[src/rtl/quicksort_ctrl.sv]
// Quicksort initiator: owns the (lo, hi) range stack and drives a Lomuto partition engine one range at a time.
// Latency: data-dependent; 2 cycles from accepted sort_start to the first part_start, done one cycle after the stack empties.
// Backpressure: none; one request in flight, result taken on the part_ready pulse, watchdog aborts a silent engine.
module quicksort_ctrl #(
    parameter int N           = 4,
    parameter int DATA_W      = 4,
    parameter int IDX_W       = 2,
    parameter int STACK_DEPTH = 4,
    parameter int TIMEOUT     = 16
) (
    input  logic                clock,
    input  logic                reset,
    input  logic                sort_start,
    input  logic [N*DATA_W-1:0] array_in,
    output logic                sort_busy,
    output logic                sort_done,
    output logic                sort_err,
    output logic [N*DATA_W-1:0] array_out,
    output logic                part_start,
    output logic [IDX_W-1:0]    part_lo,
    output logic [IDX_W-1:0]    part_hi,
    output logic [N*DATA_W-1:0] part_array,
    input  logic                part_ready,
    input  logic [N*DATA_W-1:0] part_array_res,
    input  logic [IDX_W-1:0]    part_pivot_idx
);
    localparam int SP_W = $clog2(STACK_DEPTH + 1);
    localparam int SI_W = (STACK_DEPTH > 1) ? $clog2(STACK_DEPTH) : 1;
    localparam int WD_W = $clog2(TIMEOUT + 1);

    typedef enum logic [2:0] {
        S_IDLE,
        S_POP,
        S_ISSUE,
        S_WAIT,
        S_PUSH,
        S_DONE
    } state_t;

    state_t              state, state_nxt;
    logic [SP_W-1:0]     sp;
    logic [WD_W-1:0]     wd;
    logic [N*DATA_W-1:0] work;
    logic [IDX_W-1:0]    pivot;
    logic [IDX_W-1:0]    stk_lo [STACK_DEPTH];
    logic [IDX_W-1:0]    stk_hi [STACK_DEPTH];

    logic [SI_W-1:0]     top_idx, push_idx, push_idx2;
    logic [IDX_W-1:0]    top_lo, top_hi;
    logic                push_r, push_l, pivot_bad, overflow;
    logic [SP_W:0]       sp_after;
    logic                accept, pop, launch, take_res, push_ok, fail, finish;

    assign top_idx   = SI_W'(sp - SP_W'(1));
    assign top_lo    = stk_lo[top_idx];
    assign top_hi    = stk_hi[top_idx];
    assign pivot_bad = (part_pivot_idx < part_lo) || (part_pivot_idx > part_hi);

    // Right range goes in first so the left range ends up on top.
    assign push_r    = pivot < part_hi;
    assign push_l    = pivot > part_lo;
    assign push_idx  = SI_W'(sp);
    assign push_idx2 = push_r ? SI_W'(sp + SP_W'(1)) : SI_W'(sp);
    assign sp_after  = {1'b0, sp} + {{SP_W{1'b0}}, push_r} + {{SP_W{1'b0}}, push_l};
    assign overflow  = sp_after > (SP_W + 1)'(STACK_DEPTH);

    always_comb begin
        state_nxt = state;
        accept    = 1'b0;
        pop       = 1'b0;
        launch    = 1'b0;
        take_res  = 1'b0;
        push_ok   = 1'b0;
        fail      = 1'b0;
        finish    = 1'b0;
        case (state)
            S_IDLE: begin
                if (sort_start) begin
                    accept    = 1'b1;
                    state_nxt = S_POP;
                end
            end
            S_POP: begin
                if (sp == '0) begin
                    finish    = 1'b1;
                    state_nxt = S_DONE;
                end else begin
                    pop = 1'b1;
                    if (top_lo < top_hi) begin
                        launch    = 1'b1;
                        state_nxt = S_ISSUE;
                    end
                end
            end
            S_ISSUE: state_nxt = S_WAIT;
            S_WAIT: begin
                if (part_ready) begin
                    if (pivot_bad) begin
                        fail      = 1'b1;
                        finish    = 1'b1;
                        state_nxt = S_DONE;
                    end else begin
                        take_res  = 1'b1;
                        state_nxt = S_PUSH;
                    end
                end else if (wd == WD_W'(TIMEOUT - 1)) begin
                    fail      = 1'b1;
                    finish    = 1'b1;
                    state_nxt = S_DONE;
                end
            end
            S_PUSH: begin
                if (overflow) begin
                    fail      = 1'b1;
                    finish    = 1'b1;
                    state_nxt = S_DONE;
                end else begin
                    push_ok   = 1'b1;
                    state_nxt = S_POP;
                end
            end
            S_DONE:  state_nxt = S_IDLE;
            default: state_nxt = S_IDLE;
        endcase
    end

    always_ff @(posedge clock) begin
        if (reset) begin
            state      <= S_IDLE;
            sp         <= '0;
            wd         <= '0;
            work       <= '0;
            pivot      <= '0;
            sort_busy  <= 1'b0;
            sort_done  <= 1'b0;
            sort_err   <= 1'b0;
            array_out  <= '0;
            part_start <= 1'b0;
            part_lo    <= '0;
            part_hi    <= '0;
            part_array <= '0;
        end else begin
            state      <= state_nxt;
            part_start <= launch;
            sort_done  <= finish;
            if (accept) begin
                work      <= array_in;
                sort_err  <= 1'b0;
                sort_busy <= 1'b1;
                sp        <= SP_W'(1);
            end
            if (pop) begin
                sp <= sp - SP_W'(1);
            end
            if (launch) begin
                part_lo    <= top_lo;
                part_hi    <= top_hi;
                part_array <= work;
            end
            if (state == S_ISSUE) begin
                wd <= '0;
            end else if (state == S_WAIT) begin
                wd <= wd + WD_W'(1);
            end
            if (take_res) begin
                work  <= part_array_res;
                pivot <= part_pivot_idx;
            end
            if (push_ok) begin
                sp <= sp_after[SP_W-1:0];
            end
            if (fail) begin
                sort_err <= 1'b1;
            end
            if (finish) begin
                array_out <= work;
                sort_busy <= 1'b0;
            end
        end
    end

    // Stack storage needs no reset: the accept write always seeds entry 0.
    always_ff @(posedge clock) begin
        if (accept) begin
            stk_lo[0] <= '0;
            stk_hi[0] <= IDX_W'(N - 1);
        end
        if (push_ok && push_r) begin
            stk_lo[push_idx] <= pivot + IDX_W'(1);
            stk_hi[push_idx] <= part_hi;
        end
        if (push_ok && push_l) begin
            stk_lo[push_idx2] <= part_lo;
            stk_hi[push_idx2] <= pivot - IDX_W'(1);
        end
    end
endmodule

[config.mk]
export PLATFORM = ihp-sg13g2
export DESIGN_NAME = quicksort_ctrl
export DESIGN_NICKNAME = d
export VERILOG_FILES = /design/src/rtl/quicksort_ctrl.sv
export SDC_FILE = /design/constraint.sdc
export NUM_CORES = 1
export LEC_CHECK = 0
export BUFFER_PORTS_ARGS = -buffer_cell sg13g2_buf_2
export CORE_MARGIN = 20
export CORE_UTILIZATION = 52
export DETAILED_ROUTE_END_ITERATION = 8
export PLACE_DENSITY = 0.78
export SLEW_MARGIN = 20
export SYNTH_ARGS = -nofsm -noshare
export SYNTH_HDL_FRONTEND = slang
export SYNTH_SLANG_ARGS = --single-unit
[constraint.sdc]
create_clock -name clock -period 1.3 [get_ports clock]
set_input_delay 0.26 -clock clock [delete_from_list [all_inputs] [get_ports clock]]
set_output_delay 0.26 -clock clock [all_outputs]
set_load 0.03 [all_outputs]
==> results of run 1 <==
critical path, delay by kind of cell (launching register included):
kind,cells,cell delay [ps]
multiplexers,2,400
AND/OR/NAND/NOR,3,320
buffers and inverters,3,300
flip-flops,1,190
AO/OA/AOI/OAI,1,80
synth_stat cells, types with 5 or more instances:
cell       n
dfrbpq_1  85
nand3_1    6
a221oi_1   6
nand2_1   26
nand2b_1  20
o21ai_1   16
buf_4      9
xnor2_1    5
a21o_1     7
a21oi_1   18
nor2_1    57
inv_1     14
buf_2      8
a22oi_1    8
nor3_1    25
and3_1     6
nand4_1    5
nor2b_1   42
buf_1     16
mux2_1    48
and2_1    27
mux2_2    10
cell usage in the layout, fill, tap and decap left out, drive strengths merged:
cell type,count
a21o,7
mux4,4
nand2b,20
a22oi,8
o21ai,16
and3,6
and2,27
xor2,3
xnor2,5
nor2b,43
nand3,6
tiehi,85
or3,1
inv,25
nand2,26
a21oi,20
mux2,58
nor2,58
nor3,25
nand3b,2
nor4,5
or2,4
buf,229
or4,1
dfrbpq,85
a221oi,6
nand4,5
through the flow:
step	hold slack, ps	setup TNS [ps]	power (W)
floorplan	262	-1820	0.00450
global placement	276	-3260	0.00475
detailed placement	287	-4200	0.00478
CTS	94.8	-1050	0.00653
global route	84.8	-6840	0.00679
finish	108	-2650	0.00658
final cells by class:
class                      count  area share
multi-input combinational    356       0.363
clock buffer                  17      0.0333
inverter                      14     0.00647
sequential                    85       0.354
clock inverter                11     0.00508
timing repair buffer         212       0.185
tie                           85      0.0524
sequential cells by signal, indices dropped and copies added, names as in the netlist:
name,flops
part_hi,2
stk_hi,8
part_lo,2
stk_lo,8
part_start,1
state,3
wd,5
sort_busy,1
sp,3
array_out,16
sort_err,1
sort_done,1
part_array,16
work,16
pivot,2
cell families (layout without fill, tap and decap cells):
logic type | after synthesis | count (layout)
buf+inv | 51 | 254
simple gates | 229 | 229
other cells | 1 | 85
xor+xnor | 8 | 8
compound gates | 57 | 57
mux | 62 | 62
flops | 85 | 85
report_power, final:
group / internal [W] / switching (W) / total (W)
Combinational: 0.000575 / 0.000539 / 0.00111
Clock: 0.000954 / 0.000724 / 0.00168
Sequential: 0.00373 / 0.0000605 / 0.00379
Total: 0.00526 / 0.00132 / 0.00658
path summary, 6_finish.rpt:
kind,cells after the start,endpoint,from,slack (ps)
worst max register to register,9,part_lo[1],sp[1],-110
worst min-delay path,3,work[6],part_array_res[6],110
worst min register to register,2,stk_hi[1][0],stk_hi[1][0],300
worst max-delay path,9,part_lo[1],sp[1],-110
timing repair:
item                                    4_1_cts  5_1_grt
gates resized for setup                      29       80
hold buffers                                  0        0
setup buffers                                 7       21
pin swaps                                    15       32
endpoints found under the setup margin       69       78
metal layers:
metal,vias up,part of all wire
Metal5,-,0.000051
Metal2,2008,0.54
Metal3,169,0.40
Metal4,2,0.052
Metal1,2221,-
==> metrics, run 1 <==
RSZ-0062 raised after global routing=yes; wire length on Metal3=7.92 mm; crit start category=flip-flop; Hold WC Path Type=input pin to flip-flop; share of layout cells above drive strength 1=0.292; register area=4170 um^2; Area Growth Syn to Fin=35.9%; Slew @ Worst Pin=312 ps; DRC violation count after routing=0; Post-DP Area=10,500 um^2; Chip Width=169 um; initial antenna violation count=0; violated checks=max-fanout violations, negative setup slack; largest cells by area after synthesis=dfrbpq_1 48%, mux2_1 10%, nor2_1 4.8%; slowest stage delay, CP=260 ps; Cell Rows=33; Tcrit/Tclk final=1.08; drt pass-1 iters=4; max-fanout violation count=1; PwrDens=559 nW/um^2; Post-Route WL=19.6 mm; Fin. Hold Viols=0; VDD IR max=9.64 mV; initial core utilization=0.540; Slew Limit Fails=0; final instance area=11,800 um^2; DR vias/cell=5.64; Avg Cell Area, Syn=17.6 um^2; Tap Cells=0; CP Data Required Time=1520 ps; Syn Std Cell Area=8670 um^2; Inst Count DP=729; sequential-to-total area share from yosys stat=0.481; grt Metal2 use=0.234; CP endpoint kind=flip-flop; Metal4 Use GR=0.00304; area of the multi-input gates=4280 um^2; Worst-Skew Late Latency=340 ps; Leak Pwr=356 nW; CTS max path bufs=2; Metal4 routed WL=1.03 mm; Core ar.=16,000 um^2; diode count=0; Syn Inst Count=493; CTS tree=done; Crit-path slowest cell=mux4_1; clk sinks=85; routed via count=4,400; largest net degree at the start of global routing=17; GRT Total Usage=0.0883; main combinational cell family by area after synthesis=simple AND/OR/NAND/NOR gates; antenna-violating nets left=0; Slew HR=0.876; TritonCTS Buffers=17; grt total ovfl=0; MaxCap Viol Count=0; first-pass GRT wire length=29.0 mm; Crit Path Category=flip-flop to flip-flop; DP HPWL=14.5 mm; post-synth cell types=36; Reg clk slew, reported paths=40 ps; # fillers=686; number of global-route vias before repair=4,297; Finished Layout Cells=780; Top Ports=78; grt peak-use layer=Metal2; WP data arrival=1630 ps; Fin Clk Skew=11.6 ps; compound-cell area share of the yosys netlist=0.0693; Final WS setup=-106 ps; DR iter-0 viols=212; Top cell by count, worst path=buf_8; proportion of synthesized area in mux cells=0.141; Synth area leader=dfrbpq_1; FF+latch count, synth=85; dpl ws=-132 ps; Fmax achieved=0.711 GHz; Metal3 Usage GRT=0.129; DR WL/cell=25.1 um; Syn. warnings=1; IO buf count=77; CP Max Fanout=7; post-synthesis xor/xnor area fraction=0.0134; simple-gate portion of the synthesized area=0.233; H-tree depth=4; Metal2 WL=10.6 mm; Finish-stage setup viols=44; Die H=169 um; clock root buffer master=buf_4; post-synth top area share=0.481; status=finished with violations; Cell Chain, Critical Path=buf_8 > mux4_1 > nand2b_1 > a21oi_2 > nand2_2 > buf_8 > buf_16 > mux2_1 > and2_1; ys flop type=dfrbpq_1; min Tclk post-route=1410 ps; Final Core Density=0.734; Placer Congestion=0.532; Final Net Count=809; Die Area=28,600 um^2
No activity file was read; power rests on OpenSTA's default activity.
==> run 2, diff against run 1 <==
--- a/config.mk
+++ b/config.mk
@@ -7,9 +7,8 @@
 export LEC_CHECK = 0
 export BUFFER_PORTS_ARGS = -buffer_cell sg13g2_buf_2
 export CORE_MARGIN = 20
-export CORE_UTILIZATION = 52
+export CORE_UTILIZATION = 40
 export DETAILED_ROUTE_END_ITERATION = 8
-export PLACE_DENSITY = 0.78
 export SLEW_MARGIN = 20
 export SYNTH_ARGS = -nofsm -noshare
 export SYNTH_HDL_FRONTEND = slang
==> run 2 against run 1 <==
The run still ends with max-fanout violations, negative setup slack unresolved. Sequential power about the same. Cell area rose by 5.7%. Die area is 23% higher. Clock power grew 66%. Clock-buffer cell count up 4. Hold slack better by 26 ps. Critical path depth fell by 1. Clock skew is 9.6 ps higher. Sequential share of layout area decreased by 1.9 points. Utilization decreased by 14 points. Highest routed layer is now Metal4.
==> metrics, run 2 (synthesized netlist as in run 1, its figures left out) <==
status=finished with violations (unchanged); violated checks=max-fanout violations, negative setup slack (unchanged); worst hold slack=134 ps (was 108 ps); drt pass-1 iters=4 (unchanged); DR WL/cell=23.6 um (was 25.1 um); Top Ports=78 (unchanged); CTS tree=done (unchanged); Inst Count DP=744 (was 729); DP HPWL=14.2 mm (was 14.5 mm); power after layout=0.00769 W (was 0.00658 W); top flop regs=array_out: 16 flops, part_array: 16 flops, work: 16 flops (unchanged); dpl ws=-279 ps (was -132 ps); PwrDens=618 nW/um^2 (was 559 nW/um^2); wire length on Metal3=7.97 mm (was 7.92 mm); antenna-violating nets left=0 (unchanged); Slew HR=0.883 (was 0.876); TritonCTS Buffers=17 (unchanged); Leak Pwr=630 nW (was 356 nW); initial core utilization=0.411 (was 0.540); Switch Pwr=0.00148 W (was 0.00132 W); Top cell by count, worst path=a221oi_1 (was buf_8); IO buf count=77 (unchanged); Reg clk slew, reported paths=30 ps (was 40 ps); Area Growth Syn to Fin=43.6% (was 35.9%); Core ar.=21,100 um^2 (was 16,000 um^2); Metal2 WL=10.7 mm (was 10.6 mm); Slew @ Worst Pin=293 ps (was 312 ps); H-tree depth=4 (unchanged); DR iter-0 viols=179 (was 212); DR vias/cell=5.23 (was 5.64); share of layout cells above drive strength 1=0.300 (was 0.292); Die H=187 um (was 169 um); Tcrit/Tclk final=1.07 (was 1.08); Fin Clk Skew=21.1 ps (was 11.6 ps); clk sinks=85 (unchanged); Final Core Density=0.590 (was 0.734); Final Net Count=833 (was 809); min Tclk post-route=1390 ps (was 1410 ps); WP data arrival=1570 ps (was 1630 ps); largest net degree at the start of global routing=17 (unchanged); routed via count=4,229 (was 4,400); # fillers=1,114 (was 686); Die Area=35,000 um^2 (was 28,600 um^2); CTS max path bufs=2 (unchanged); crit start category=flip-flop (unchanged); CP Max Fanout=7 (unchanged); Post-Route WL=19.1 mm (was 19.6 mm); total internal power=0.00622 W (was 0.00526 W); CP Data Required Time=1470 ps (was 1520 ps); Finish-stage setup viols=64 (was 44); initial antenna violation count=0 (unchanged); hold buffers post-CTS=0 (unchanged); Fmax achieved=0.717 GHz (was 0.711 GHz); clock root buffer master=buf_8 (was buf_4); Chip Width=187 um (was 169 um); VDD IR max=14.9 mV (was 9.64 mV); most frequent cells in the layout=108 x buf_1, 106 x buf_2, 85 x tiehi (was 96 x buf_2, 89 x buf_1, 85 x tiehi); CP endpoint kind=flip-flop (unchanged); Hold WC Path Type=input pin to flip-flop (unchanged); Crit Path Category=flip-flop to flip-flop (unchanged); RSZ-0062 raised after global routing=yes (unchanged); number of global-route vias before repair=4,346 (was 4,297); Comb pwr share=0.142 (was 0.169); sw frac=0.192 (was 0.201); MaxCap Viol Count=0 (unchanged); Metal4 routed WL=445 um (was 1.03 mm); Finished Layout Cells=808 (was 780); first-pass GRT wire length=28.3 mm (was 29.0 mm); grt total ovfl=0 (unchanged); Cell Rows=38 (was 33); max-fanout violation count=1 (unchanged); CP top delay family=compound AO/OA/AOI/OAI gates (was multiplexers); commonest non-fill, non-tap cell in the layout=buf_1 (was buf_2); CP Buf/Inv Count=2 (was 3); slowest stage delay, CP=190 ps (was 260 ps); Tap Cells=0 (unchanged); Slew Limit Fails=0 (unchanged); Cell Chain, Critical Path=buf_1 > nor2b_2 > a221oi_1 > a21oi_2 > a221oi_1 > and2_2 > buf_8 > mux2_2 (was buf_8 > mux4_1 > nand2b_1 > a21oi_2 > nand2_2 > buf_8 > buf_16 > mux2_1 > and2_1); Final WS setup=-94.4 ps (was -106 ps); DRC violation count after routing=0 (unchanged); Crit-path slowest cell=dfrbpq_2 (was mux4_1); diode count=0 (unchanged); Placer Congestion=0.453 (was 0.532); Fin. Hold Viols=0 (unchanged); GRT Total Usage=0.0717 (was 0.0883); Worst-Skew Late Latency=310 ps (was 340 ps); clock share of power=0.363 (was 0.255); Sequential Power Share=0.495 (was 0.576)
-- run 2: changes by cell type in the layout (fill, tap and decap cells not counted), sizes merged --
cell  before  now
buf      229  257
-- run 2: cell type report --
type | instances | area, um^2 | share of cell area
clock buffer | 21 | 778 | 0.0625
sequential | 85 | 4180 | 0.336
tie | 85 | 617 | 0.0496
timing repair buffer | 236 | 2440 | 0.196
inverter | 14 | 76.2 | 0.00612
multi-input combinational | 356 | 4300 | 0.346
clock inverter | 11 | 59.9 | 0.00481
-- run 2: worst register-to-register path, stage delays in order, from the launching register on --
cell and delay, ps:
dfrbpq_2 190, buf_1 80, nor2b_2 100, a221oi_1 140, a21oi_2 100, a221oi_1 190
and2_2 190, buf_8 100, mux2_2 180
-- run 2: per-stage QoR --
step	instance area, um^2	setup TNS, ps
2_1_floorplan	9280	-1820
3_3_place_gp	10600	-5630
3_5_place_dp	10600	-7860
4_1_cts	11700	-2060
5_1_grt	12400	-10370
6_report	12400	-2440
-- run 2: final timing paths --
kind	start	endpoint	slack [ps]	cells after the start
setup / recovery	part_hi[1]	array_out[7]	-90	8
hold / removal	part_array_res[9]	work[9]	130	3
setup reg to reg	part_hi[1]	array_out[7]	-90	8
hold reg to reg	stk_hi[2][1]	stk_hi[2][1]	300	2
-- run 2: per-layer routing --
layer / track usage / part of all wire
Metal5: 0 / 0
Metal4: 0.000389 / 0.023
Metal3: 0.111 / 0.42
Metal2: 0.184 / 0.56
-- run 2: repair_timing --
action / in CTS / in global routing
gates resized for setup: 29 / 91
setup buffers: 12 / 26
pin swaps: 10 / 36
setup endpoints to repair: 66 / 79
endpoints found under the hold margin: 0 / 0
-- run 2: power groups by stage --
stage | Combinational, W | Clock, W | Sequential (W)
final | 0.00110 | 0.00279 | 0.00381
after global routing | 0.00118 | 0.00295 | 0.00382
after CTS | 0.00101 | 0.00284 | 0.00381
after detailed placement | 0.000935 | 0 | 0.00384
after global placement | 0.000921 | 0 | 0.00384
after floorplan | 0.000654 | 0 | 0.00384
==> run 3, diff against run 2 <==
==> constraint.sdc (replaced) <==
create_clock -name clock -period 1.55 [get_ports clock]
set_input_delay 0 -clock clock [delete_from_list [all_inputs] [get_ports clock]]
set_output_delay 0 -clock clock [all_outputs]
set_load 0.03 [all_outputs]
==> run 3 against run 2 <==
The run ends with max-fanout violations unresolved. Clock power fell by 18%. Hold slack lost 100 ps. Utilization shrank 4.3 points. Sequential cell count unchanged. Clock skew decreased by 12 ps. Clock-buffer cell count shrank 4. Critical endpoint is now array_out[1]. Largest cell class is now sequential cells.
==> metrics, run 3 (synthesized netlist as in run 1, its figures left out) <==
Cell Chain, Critical Path=buf_2 > nand2b_1 > o21ai_1 > a21o_1 > a221oi_1 > and2_2 > buf_8 > mux2_2 (was buf_1 > nor2b_2 > a221oi_1 > a21oi_2 > a221oi_1 > and2_2 > buf_8 > mux2_2); routed via count=4,072 (was 4,229); initial antenna violation count=0 (unchanged); RSZ-0062 raised after global routing=yes (unchanged); violated checks=max-fanout violations (was max-fanout violations, negative setup slack); TritonCTS Buffers=17 (unchanged); Crit Path Category=flip-flop to flip-flop (unchanged); status=finished with violations (unchanged); Cell Rows=38 (unchanged); setup tns final=0 ps (was -2440 ps); Fin. Hold Viols=0 (unchanged); slowest stage delay, CP=220 ps (was 190 ps); DR iter-0 viols=213 (was 179); Top Ports=78 (unchanged); grt total ovfl=0 (unchanged); Slew @ Worst Pin=292 ps (was 293 ps); Core ar.=21,100 um^2 (unchanged); CP top delay family=compound AO/OA/AOI/OAI gates (unchanged); DR WL/cell=24.0 um (was 23.6 um); R2R cell count=8 (unchanged); number of global-route vias before repair=4,181 (was 4,346); VDD IR max=8.64 mV (was 14.9 mV); DRC violation count after routing=0 (unchanged); Final WS setup=89.9 ps (was -94.4 ps); Final Net Count=777 (was 833); crit start category=flip-flop (unchanged); CTS max path bufs=2 (unchanged); min Tclk post-route=1460 ps (was 1390 ps); CP Max Fanout=8 (was 7); Leak Pwr=679 nW (was 630 nW); GRT Total Usage=0.0703 (was 0.0717); max-fanout violation count=1 (unchanged); Crit. path cell count=8 (unchanged); share of layout cells above drive strength 1=0.182 (was 0.300); most frequent cells in the layout=90 x buf_2, 85 x tiehi, 84 x dfrbpq_1 (was 108 x buf_1, 106 x buf_2, 85 x tiehi); Placer Congestion=0.454 (was 0.453); # fillers=1,139 (was 1,114); CP endpoint kind=flip-flop (unchanged); Fin Clk Skew=9.21 ps (was 21.1 ps); Reg clk slew, reported paths=30 ps (about the same); initial core utilization=0.411 (unchanged); Tap Cells=0 (unchanged); MaxCap Viol Count=0 (unchanged); PwrDens=544 nW/um^2 (was 618 nW/um^2); DR vias/cell=5.44 (was 5.23); WP data arrival=1640 ps (was 1570 ps); diode count=0 (unchanged); Slew Limit Fails=0 (unchanged); Die H=187 um (unchanged); Post-Route WL=18.0 mm (was 19.1 mm); Final Core Density=0.547 (was 0.590); clock root buffer master=buf_8 (unchanged); r2r startpoint=pivot[1] (was part_hi[1]); IO buf count=77 (unchanged); CTS tree=done (unchanged); hold path depth=4 (was 3); H-tree depth=4 (unchanged); top flop regs=array_out: 16 flops, part_array: 16 flops, work: 16 flops (unchanged); largest net degree at the start of global routing=17 (unchanged); DP HPWL=13.9 mm (was 14.2 mm); Finish-stage setup viols=0 (was 64); antenna-violating nets left=0 (unchanged); reg2reg end=array_out[1] (was array_out[7]); CP Data Required Time=1730 ps (was 1470 ps); Chip Width=187 um (unchanged); Worst Setup EP=array_out[1] (was array_out[7]); Crit-path slowest cell=dfrbpq_1 (was dfrbpq_2); Tcrit/Tclk final=0.942 (was 1.07); CP startpoint=pivot[1] (was part_hi[1]); Fmax achieved=0.685 GHz (was 0.717 GHz); CP Buf/Inv Count=2 (unchanged); flop-to-flop setup slack=90 ps (was -90 ps); Area Growth Syn to Fin=33.2% (was 43.6%); drt pass-1 iters=4 (unchanged); commonest non-fill, non-tap cell in the layout=buf_2 (was buf_1); dpl ws=-99.9 ps (was -279 ps); Die Area=35,000 um^2 (unchanged); Slew HR=0.883 (about the same); Worst-Skew Late Latency=300 ps (was 310 ps); Hold WC Path Type=input pin to flip-flop (unchanged); first-pass GRT wire length=27.8 mm (was 28.3 mm); clk sinks=85 (unchanged)
[run 3: metal layers]
| metal | routed length [um] | part of all wire | vias up | global-route usage |
|---|---|---|---|---|
| Metal4 | 340 | 0.019 | 0 | 0 |
| Metal2 | 9900 | 0.55 | 1846 | 0.180 |
| Metal5 | 0 | 0 | - | 0 |
| Metal3 | 7740 | 0.43 | 66 | 0.109 |
| Metal1 | - | - | 2160 | - |
[run 3: per-stage QoR]
stage / area, um^2 / instances / hold WS (ps) / total power [W]
5_1_grt: 11500 / 748 / 22.1 / 0.00648
3_5_place_dp: 10100 / 679 / 176 / 0.00394
6_report: 11500 / 748 / 29.0 / 0.00628
4_1_cts: 11500 / 742 / 26.7 / 0.00630
2_1_floorplan: 9280 / 577 / 106 / 0.00377
3_3_place_gp: 10100 / 679 / 176 / 0.00393
[run 3: worst min-delay path by stage]
| stage | from | end | slack (ps) |
|---|---|---|---|
| after floorplan | part_pivot_idx[0] | pivot[0] | 110 |
| after global placement | reset | work[11] | 180 |
| after detailed placement | reset | work[11] | 180 |
| after CTS | array_in[13] | work[13] | 30 |
| after global routing | array_in[13] | work[13] | 20 |
| final | array_in[13] | work[13] | 30 |
[run 3: layout make-up]
cell class / count / area [um^2] / area share
Timing Repair Buffer: 180 / 1900 / 0.165
Clock inverter: 11 / 59.9 / 0.00519
Sequential cell: 85 / 4170 / 0.361
Inverter: 14 / 76.2 / 0.00660
Multi-Input combinational cell: 356 / 3970 / 0.344
Tie cell: 85 / 617 / 0.0535
Clock buffer: 17 / 749 / 0.0649
[run 3: repair_timing]
action,in CTS,in global routing
hold buffers,35,0
gates resized for setup,1,10
pin swaps,1,4
hold endpoints to repair,21,0
setup buffers,0,6
setup endpoints to repair,18,44
[run 3: report_power, final]
| group | switching [W] | total (W) | internal (W) |
|---|---|---|---|
| sequential | 0.0000666 | 0.00320 | 0.00313 |
| clock | 0.000730 | 0.00230 | 0.00156 |
| combinational | 0.000365 | 0.000788 | 0.000423 |
[run 3: worst min-delay path, delay by kind of cell]
kind | cells | cell delay, ps
buf+inv | 1 | 50
mux | 1 | 90
simple gates | 2 | 110
